## config.mk

```make
export PLATFORM = ihp-sg13g2
export DESIGN_NAME = wb_rr_arbiter
export DESIGN_NICKNAME = d
export VERILOG_FILES = /design/src/rtl/wb_rr_arbiter.sv
export SDC_FILE = /design/constraint.sdc
export NUM_CORES = 1
export LEC_CHECK = 0
export BUFFER_PORTS_ARGS = -buffer_cell sg13g2_buf_4
export CAP_MARGIN = 40
export CORE_ASPECT_RATIO = 0.9
export CORE_MARGIN = 18
export CORE_UTILIZATION = 35
export DETAILED_ROUTE_END_ITERATION = 6
export PLACE_DENSITY = 0.8
export SETUP_SLACK_MARGIN = 0.15
export SYNTH_ARGS = -nofsm -noshare
export SYNTH_HDL_FRONTEND = slang
export SYNTH_SLANG_ARGS = --single-unit
```

## constraint.sdc

```tcl
create_clock -name clk -period 1.5 [get_ports clk]
set_clock_uncertainty 0.2 [all_clocks]
set_input_delay 0.45 -clock clk [delete_from_list [all_inputs] [get_ports clk]]
set_output_delay 0.45 -clock clk [all_outputs]
set_load 0.05 [all_outputs]
```

## src/rtl/wb_rr_arbiter.sv

```systemverilog
// Round-robin Wishbone arbiter: one slave port shared by N_MASTERS masters, grant held
// for the whole CYC, priority rotated on release, watchdog aborts stalled cycles with ERR.
module wb_rr_arbiter #(
   parameter int N_MASTERS      = 3,
   parameter int TIMEOUT_CYCLES = 1024
) (
   input  logic                    clk,
   input  logic                    reset,
   input  logic [N_MASTERS-1:0]    m_cyc_i,
   input  logic [N_MASTERS-1:0]    m_stb_i,
   input  logic [N_MASTERS-1:0]    m_we_i,
   input  logic [32*N_MASTERS-1:0] m_adr_i,
   input  logic [32*N_MASTERS-1:0] m_dat_i,
   input  logic [4*N_MASTERS-1:0]  m_sel_i,
   output logic [31:0]             m_dat_o,
   output logic [N_MASTERS-1:0]    m_ack_o,
   output logic [N_MASTERS-1:0]    m_err_o,
   output logic                    s_cyc_o,
   output logic                    s_stb_o,
   output logic                    s_we_o,
   output logic [31:0]             s_adr_o,
   output logic [31:0]             s_dat_o,
   output logic [3:0]              s_sel_o,
   input  logic [31:0]             s_dat_i,
   input  logic                    s_ack_i,
   output logic [N_MASTERS-1:0]    grant_o,
   output logic                    timeout_o
);

   localparam int IW = $clog2(N_MASTERS);
   localparam int WW = (TIMEOUT_CYCLES > 0) ? $clog2(TIMEOUT_CYCLES + 1) : 1;
   localparam logic [IW-1:0] LAST_IDX  = IW'(N_MASTERS - 1);
   localparam logic [WW-1:0] WDOG_LAST = (TIMEOUT_CYCLES > 0) ? WW'(TIMEOUT_CYCLES - 1) : '0;

   typedef enum logic [1:0] {IDLE, GRANT, ABORT} state_t;

   state_t               state_q, state_d;
   logic [N_MASTERS-1:0] grant_q, grant_d;
   logic [IW-1:0]        gidx_q, gidx_d;
   logic [IW-1:0]        ptr_q, ptr_d;
   logic [WW-1:0]        wdog_q, wdog_d;

   logic                 cyc_g, stb_g, stb_act, wdog_hit, found;
   logic [IW-1:0]        pick, scan, gidx_inc;

   always_comb begin
      cyc_g = 1'b0;
      stb_g = 1'b0;
      for (int i = 0; i < N_MASTERS; i++) begin
         if (gidx_q == IW'(i)) begin
            cyc_g = m_cyc_i[i];
            stb_g = m_stb_i[i];
         end
      end
   end

   assign stb_act  = (state_q == GRANT) && cyc_g && stb_g;
   // ACK on the final watchdog cycle suppresses the abort
   assign wdog_hit = (TIMEOUT_CYCLES != 0) && stb_act && !s_ack_i && (wdog_q == WDOG_LAST);
   assign gidx_inc = (gidx_q == LAST_IDX) ? '0 : gidx_q + 1'b1;

   always_ff @(posedge clk) begin
      if (reset) begin
         state_q <= IDLE;
         grant_q <= '0;
         gidx_q  <= '0;
         ptr_q   <= '0;
         wdog_q  <= '0;
      end else begin
         state_q <= state_d;
         grant_q <= grant_d;
         gidx_q  <= gidx_d;
         ptr_q   <= ptr_d;
         wdog_q  <= wdog_d;
      end
   end

   always_comb begin
      state_d = state_q;
      grant_d = grant_q;
      gidx_d  = gidx_q;
      ptr_d   = ptr_q;
      wdog_d  = wdog_q;
      found   = 1'b0;
      pick    = '0;
      scan    = ptr_q;
      for (int k = 0; k < N_MASTERS; k++) begin
         if (!found && m_cyc_i[scan]) begin
            found = 1'b1;
            pick  = scan;
         end
         scan = (scan == LAST_IDX) ? '0 : scan + 1'b1;
      end
      case (state_q)
         IDLE: begin
            if (found) begin
               grant_d       = '0;
               grant_d[pick] = 1'b1;
               gidx_d        = pick;
               state_d       = GRANT;
            end
         end
         GRANT: begin
            if (!cyc_g) begin
               state_d = IDLE;
               grant_d = '0;
               ptr_d   = gidx_inc;
               wdog_d  = '0;
            end else if (wdog_hit) begin
               state_d = ABORT;
               wdog_d  = '0;
            end else if (stb_act && !s_ack_i) begin
               wdog_d = (wdog_q == '1) ? wdog_q : wdog_q + 1'b1;
            end else begin
               wdog_d = '0;
            end
         end
         ABORT: begin
            if (!cyc_g) begin
               state_d = IDLE;
               grant_d = '0;
               ptr_d   = gidx_inc;
            end
         end
         default: state_d = IDLE;
      endcase
   end

   always_comb begin
      s_cyc_o   = 1'b0;
      s_stb_o   = 1'b0;
      s_we_o    = 1'b0;
      s_adr_o   = '0;
      s_dat_o   = '0;
      s_sel_o   = '0;
      m_ack_o   = '0;
      m_err_o   = '0;
      timeout_o = wdog_hit;
      if (state_q == GRANT) begin
         s_cyc_o = cyc_g;
         s_stb_o = stb_act;
         for (int i = 0; i < N_MASTERS; i++) begin
            if (gidx_q == IW'(i)) begin
               s_we_o     = m_we_i[i];
               s_adr_o    = m_adr_i[32*i +: 32];
               s_dat_o    = m_dat_i[32*i +: 32];
               s_sel_o    = m_sel_i[4*i +: 4];
               m_ack_o[i] = s_ack_i;
               m_err_o[i] = wdog_hit;
            end
         end
      end
   end

   assign m_dat_o = s_dat_i;
   assign grant_o = grant_q;

endmodule

```

==> metrics.yaml, run 1 <==
status: "finished, violations left"
violations: "setup timing"
crit_chain: "buf_4 > nor2b_1 > mux2_2 > nand4_1 > buf_1 > buf_1 > buf_1 > buf_1 > buf_1 > buf_1 > buf_1 > buf_2 > buf_8 > a21o_2 > nor3_2"
top_usage_layer: "Metal2"
slew_headroom: 0.913
fin_area_sq_mm: 0.0119
metal4_usage: 0.00474
fin_crit_ps: 1960
cts_tree: "built"
drc: 0
clkTransAtPathRegs_ps: 40
wl_um: 25600
die_y_um: 152
grt_pass1_vias: 4531
metal2Wirelength_um: 14200
hold_path_depth: 2
nNetsFinal: 1033
cp.arrival_ps: 1830
slew_violations: 0
grt-ovfl-total: 0
report.power.total_uw: 2850
seq_area_frac_synth: 0.186
p_leak_uw: 0.343
ctsHtreeMaxLevel: 2
gp_congestion: 0.615
synth_top_area_share: 0.252
ys_types: 30
final.setup.worst_slack_ps: -464
rsz0062_at_grt: "yes"
drv_cap: 0
place_area_sq_mm: 0.0105
worstPathRequired_ps: 1360
crit_fanout: 5
routed_via_density: 5.78
hp-class: "reg2reg"
r2r_cells: 15
avgSynthCellArea_sq_um: 12.5
antenna_found_initial: 0
synthFlopType: "dfrbpq_1"
n_antenna_cell: 0
wire_per_inst_um: 32.7
fmax_mhz: 509
critical_path.slowest_cell: "a21o_2"
die_area_sq_mm: 0.0252
grt_start_max_net_pins: 9
dp_hpwl_um: 20600
ioPinCount: 361
multi_input_area_sq_mm: 0.00399
final.period_utilization: 1.31
cts_root_buffer: "buf_4"
synth.area.top_cells: "mux2_1, dfrbpq_1, a22oi_1, nor2_1, buf_1"
final_layout_size_suffix_gt1_frac: 0.610
dr.pass1.iters: 4
path_common_cell: "buf_1"
clock_latency_ps: 190
seqCellArea_sq_um: 985
final_antenna_net_count: 0
synth_area_sq_mm: 0.00527
clk_path_buf_depth: 2
drtIter0Drc: 325
synth_cells: 422
wl_metal4_um: 1000
drv_fanout: 0
worst-setup-path-type: "in2reg"
worst_slew_pin_slew_ps: 218
portBuffers: 296
grt_pass1_wl_um: 34900
initial_core_util: 0.361
synthToLayoutAreaGrowth_pct: 127
grt_util_metal2: 0.326
use_metal3: 0.179
max_stage_delay_ps: 180
power_per_cell_area_mw_per_mm2: 239
ir_drop_uv: 10000
yosysWarnings: 1
die_w_um: 165
setup_viol: 86
yosysMostFrequentCell: "nor2_1"
nWellTaps: 0
nFillCells: 530
coreArea_sq_mm: 0.0146
routed-via-count: 4522
critPathCaptureType: "flop"
numCtsBuffers: 5
timing_hold_violations_final: 0
track_usage: 0.124
num_rows: 30
cts_sinks: 20
wl_metal3_um: 10400
postCtsHoldBufs: 0
synthTopCellsByCount: "nor2_1, mux2_1, a22oi_1"
synth_top_cell_by_area: "mux2_1"
synth-seq-cells: 20
cp-start-kind: "input port"
==> routing by layer <==
layer	share of wire	vias to the layer above
Metal3	0.41	167
Metal4	0.039	0
Metal1	-	2196
Metal5	0	-
Metal2	0.55	2159
==> what timing repair did <==
action | 4_1_cts | 5_1_grt
setup buffers | 15 | 7
gates resized for setup | 109 | 37
endpoints found under the setup margin | 95 | 96
pin swaps | 39 | 43
==> registers in the layout, summed over array words and instances, names as in the netlist <==
name	cells
grant_o	3
state_q	2
ptr_q	2
gidx_q	2
wdog_q	11
==> final timing paths <==
check,startpoint,end,slack (ps)
setup / recovery,m_cyc_i[2],wdog_q[6],-460
hold reg to reg,grant_o[1],grant_o[1],120
hold / removal,grant_o[1],grant_o[1],120
setup reg to reg,gidx_q[0],wdog_q[6],-450
==> placed cells by master (no fill, tap or decap), types with 3 or more instances in the layout <==
cell type,Yosys,final
tiehi,1,20
buf_16,0,9
nand2b_1,5,5
or2_2,2,3
buf_8,1,105
nor2b_1,10,6
a21o_1,4,3
buf_4,5,228
a21oi_2,0,5
mux2_1,73,72
nor2_2,1,78
dfrbpq_2,0,3
inv_1,8,7
nor2b_2,0,4
a21oi_1,17,12
a22oi_1,71,71
nor3_2,3,7
o21ai_1,4,4
buf_1,51,53
nor2_1,82,5
dfrbpq_1,20,17
or2_1,5,4
mux2_2,2,3
nand3_1,7,7
nand4_1,5,5
nand2_2,0,3
nand2_1,11,8
buf_2,17,21
==> per-stage QoR <==
step | setup WS, ps | hold slack (ps) | utilization | setup TNS (ps) | instances
floorplan | -358 | 79.5 | - | -4700 | 441
global placement | -369 | 100 | 0.718 | -9590 | 754
detailed placement | -396 | 106 | 0.719 | -14130 | 756
CTS | -375 | 118 | 0.795 | -26160 | 776
global route | -557 | 143 | 0.819 | -38200 | 783
finish | -464 | 117 | 0.819 | -32070 | 783
==> worst max-delay path: cells and delay by family <==
family | cells | cell delay (ps)
compound gates | 1 | 180
mux | 1 | 130
buf+inv | 10 | 740
simple gates | 3 | 340
==> final cells by class <==
class                   instances  share of cell area
repair buffers                411               0.561
multi-input cells             318               0.334
flip-flops and latches         20              0.0825
tie cells                      20              0.0121
clock buffers                   5             0.00607
inverters                       9             0.00471
==> power breakdown <==
part	switching, uW	internal [uW]	total, uW
registers	9.63	743	752
logic	829	1030	1860
clock network	122	123	244
==> logic make-up after synthesis <==
| logic type | synth area share |
|---|---|
| compound gates | 0.192 |
| simple gates | 0.234 |
| buf+inv | 0.128 |
| flops | 0.186 |
| mux | 0.259 |
| other cells | 0.00138 |
No activity file was read; power rests on OpenSTA's default activity.
==> run 2, diff against run 1 <==
- CORE_UTILIZATION: 35 -> 32
- PLACE_DENSITY: 0.8 -> 0.74
==> run 2 against run 1 <==
  * The flow still finishes with violations (setup timing)
  * Hold slack got worse by 6.3 ps
  * Worst setup slack improved by 15 ps
  * Cell area increased by 3.0%
  * Final cell count increased by 1.5%
==> metrics.yaml, run 2 (same netlist as run 1, synthesis figures left out) <==
status: "finished, violations left"
violations: "setup timing"
ioPinCount: 361
clkTransAtPathRegs_ps: 40
grt-ovfl-total: 0
placed_cells: 758
routed_via_density: 5.59
worst_slew_pin_slew_ps: 198
hp-class: "reg2reg"
portBuffers: 296
fin_area_sq_mm: 0.0123
metal4_usage: 0.00461
critical_path_buf_inv_count: 2
antenna_found_initial: 0
largest_reg_flops: 11
final.setup.worst_slack_ps: -448
critPathCaptureType: "primary output"
final.period_utilization: 1.30
wl_um: 25400
clk_path_buf_depth: 2
mostFrequentLayoutCells: "buf_4, buf_8, nor2_2"
die_w_um: 171
critical_path.slowest_cell: "or2_2"
layout_commonest_cell: "buf_4"
final_cells: 795
dp_hpwl_um: 20700
crit_fanout: 4
dp_slack_ps: -408
gp_congestion: 0.602
top_usage_layer: "Metal2"
setup_tns_ps: -28710
cp.arrival_ps: 1300
die_area_sq_mm: 0.0270
grt_util_metal2: 0.323
cts_tree: "built"
nNetsFinal: 1045
p_seq_frac: 0.257
clock_power_share: 0.081
timing_hold_violations_final: 0
swShare: 0.329
grt_pass1_vias: 4631
crit_family: "simple AND/OR/NAND/NOR gates"
netSwitchingPower_uw: 963
fin_crit_ps: 1950
grt_pass1_wl_um: 36000
grt_start_max_net_pins: 9
initial_core_util: 0.333
crit_chain: "buf_4 > nor2b_1 > mux2_2 > nand4_1 > or2_2 > nor2_2 > buf_8"
cts_root_buffer: "buf_4"
synthToLayoutAreaGrowth_pct: 134
top_register: "wdog_q"
worstPathRequired_ps: 850
place_area_sq_mm: 0.0104
final_antenna_net_count: 0
track_usage: 0.121
rsz0062_at_grt: "yes"
postCtsHoldBufs: 0
die_y_um: 158
r2r_slack_ps: -390
comb_power_share: 0.661
post-route-util: 0.779
ir_drop_uv: 3400
p_leak_uw: 0.403
power_per_cell_area_mw_per_mm2: 238
drc: 0
fmax_mhz: 513
nWellTaps: 0
slew_headroom: 0.921
setup_viol: 93
coreArea_sq_mm: 0.0158
drtIter0Drc: 248
use_metal3: 0.174
clock_latency_ps: 190
ctsHtreeMaxLevel: 2
final_layout_size_suffix_gt1_frac: 0.619
drv_cap: 0
cp-start-kind: "input port"
worst-setup-path-type: "in2out"
dr.pass1.iters: 4
drv_fanout: 0
numCtsBuffers: 5
routed-via-count: 4442
slew_violations: 0
p_int_uw: 1970
max_stage_delay_ps: 210
cts_sinks: 20
wire_per_inst_um: 31.9
num_rows: 31
n_antenna_cell: 0
## run 2: changes by cell type in the layout (fill, tap and decap cells not counted), sizes merged
| cell | change |
|---|---|
| buf | +12 |
## run 2: what timing repair did
action	in CTS	in global routing
pin swaps	60	51
gates resized for setup	155	21
cloned	0	0
setup buffers	23	9
setup endpoints to repair	95	96
## run 2: worst paths after layout
kind	startpoint	endpoint	cells past startpoint
worst min register to register	grant_o[0]	grant_o[0]	2
worst max register to register	gidx_q[0]	wdog_q[6]	14
worst min-delay path	grant_o[0]	grant_o[0]	2
worst max-delay path	m_stb_i[2]	m_err_o[1]	7
## run 2: worst reg2reg max path, delay by kind of cell (launching register included)
kind,cells,stage delay (ps)
buffers and inverters,9,660
multiplexers,2,250
AND/OR/NAND/NOR,2,250
flip-flops,1,210
AO/OA/AOI/OAI,1,180
## run 2: per-stage QoR
step	power (uW)	hold slack, ps
CTS	2870	114
finish	2930	111
floorplan	1720	79.5
detailed placement	2300	92.0
global route	3050	128
global placement	2280	99.8
## run 2: per-layer routing
layer   share of wire  wire, um
Metal2           0.56     14200
Metal4          0.034       869
Metal3           0.40     10300
Metal5         0.0011        27
## run 2: final cells by class
cell class                 count  area [sq um]
clock buffer                   5          72.6
timing repair buffer         423          7050
sequential                    20           985
fill                         641          3500
inverter                       9          56.2
tie                           20           145
multi-input combinational    318          3990
## run 2: power by group through the flow
stage               sequential, uW  clock (uW)  combinational (uW)
floorplan                      766           0                 958
detailed placement             758           0                1540
global route                   754         277                2020
CTS                            751         247                1870
global placement               757           0                1520
finish                         754         239                1940
==> run 3, diff against run 2 <==
- PLACE_DENSITY: 0.74 -> 0.71
==> run 3 against run 2 <==
  * The run still ends with setup timing unresolved
  * First-iteration DRC count shrank 9.3%
  * Register-to-register slack better by 320 ps
  * Hold slack worse by 2.7 ps
  * Core utilization up 0.59 points
  * Global-route usage down 0.14 points
  * Total power grew 1.6%
  * Die area did not move
  * Worst setup slack better by 50 ps
  * Critical endpoint is now s_dat_o[29]
  * Combinational power barely moved
  * Clock power is 5% higher
==> metrics.yaml, run 3 (same netlist as run 1, synthesis figures left out) <==
die_y_um: 158
numCtsBuffers: 5
drv_fanout: 0
cts_tree: "built"
wl_metal4_um: 955
drtIter0Drc: 225
critPathCaptureType: "primary output"
final_layout_size_suffix_gt1_frac: 0.618
wire_per_inst_um: 32.3
wl_metal3_um: 10800
r2r_start: "gidx_q[0]"
crit_fanout: 7
p_leak_uw: 0.407
portBuffers: 296
cp-startpoint: "gidx_q[0]"
grt_start_max_net_pins: 9
final.period_utilization: 1.27
dp_hpwl_um: 21200
cp-start-kind: "flop"
comb_power_share: 0.663
hold-worst-slack_ps: 108
r2r_slack_ps: -70
die_area_sq_mm: 0.0270
nNetsFinal: 1032
drc: 0
nWellTaps: 0
dr.pass1.iters: 4
worstPathRequired_ps: 850
wl_um: 25300
endpoint: "s_dat_o[29]"
ctsHtreeMaxLevel: 2
layout_commonest_cell: "buf_4"
drv_cap: 0
setup_viol: 88
slew_headroom: 0.907
clk_path_buf_depth: 2
fin_area_sq_mm: 0.0124
mostFrequentLayoutCells: "buf_4, buf_8, nor2_2"
nFillCells: 605
worst-setup-path-type: "reg2out"
post-route-util: 0.784
cts_root_buffer: "buf_4"
final.setup.worst_slack_ps: -398
timing_hold_violations_final: 0
fin_crit_ps: 1900
worst_slew_pin_slew_ps: 233
antenna_found_initial: 0
num_rows: 31
p_seq_frac: 0.253
swShare: 0.327
cp.arrival_ps: 1250
largest_reg_flops: 11
routed-via-count: 4399
routed_via_density: 5.63
netSwitchingPower_uw: 973
fmax_mhz: 527
clkTransAtPathRegs_ps: 40
clock_power_share: 0.084
track_usage: 0.119
n_antenna_cell: 0
clock_latency_ps: 190
gp_congestion: 0.624
postCtsHoldBufs: 0
final_antenna_net_count: 0
p_int_uw: 2000
slew_violations: 0
violations: "setup timing"
status: "finished, violations left"
r2r_cells: 9
dp_slack_ps: -429
top_register: "wdog_q"
ioPinCount: 361
coreArea_sq_mm: 0.0158
grt-ovfl-total: 0
power_per_cell_area_mw_per_mm2: 240
rsz0062_at_grt: "yes"
placed_cells: 759
hp-class: "reg2reg"
initial_core_util: 0.333
cts_sinks: 20
synthToLayoutAreaGrowth_pct: 135
ir_drop_uv: 3110
final_cells: 782
r2r_end: "ptr_q[0]"
place_area_sq_mm: 0.0104
grt_pass1_vias: 4587
metal2Wirelength_um: 13500
die_w_um: 171
grt_pass1_wl_um: 35600
run 3: worst min path at each step:
stage,startpoint,endpoint,cells after the start
2_1_floorplan,wdog_q[4],wdog_q[4],2
3_3_place_gp,grant_o[1],grant_o[1],2
3_5_place_dp,grant_o[1],grant_o[1],2
4_1_cts,grant_o[1],grant_o[1],2
5_1_grt,grant_o[1],grant_o[1],2
6_report,grant_o[1],grant_o[1],2
run 3: metrics by stage:
stage / total power [uW] / setup TNS [ps]
5_1_grt: 3090 / -33310
4_1_cts: 2890 / -22980
3_3_place_gp: 2290 / -19100
6_report: 2980 / -26050
2_1_floorplan: 1720 / -4700
3_5_place_dp: 2310 / -21360
run 3: power groups by stage:
stage / Clock (uW) / Sequential, uW / Combinational, uW
final: 250 / 752 / 1970
after floorplan: 0 / 766 / 958
after global routing: 278 / 753 / 2060
after detailed placement: 0 / 761 / 1550
after global placement: 0 / 760 / 1530
after CTS: 256 / 753 / 1880
run 3: metal layers:
layer | up-vias | track usage | part of all wire
Metal1 | 2195 | - | -
Metal2 | 2073 | 0.305 | 0.54
Metal3 | 131 | 0.180 | 0.43
Metal4 | 0 | 0.00871 | 0.038
Metal5 | - | 0 | 0
run 3: critical path, stage by stage, from the launching register on:
cell and delay, ps:
dfrbpq_2 230, buf_8 100, buf_16 70, buf_16 70, buf_16 80, buf_16 70
mux2_1 150, a22oi_1 110, nor2_2 70, buf_8 100
run 3: layout make-up:
type | count | area, sq um | share of cell area
clock buffers | 5 | 72.6 | 0.00585
inverters | 9 | 52.6 | 0.00424
multi-input cells | 318 | 3990 | 0.322
flip-flops and latches | 20 | 982 | 0.0792
tie cells | 20 | 145 | 0.0117
repair buffers | 410 | 7150 | 0.577
run 3: repair_timing:
action                                  CTS  global route
pin swaps                                66            43
gates resized for setup                 145            29
endpoints found under the setup margin   95            95
gates cloned                              0             0
setup buffers                            14             4
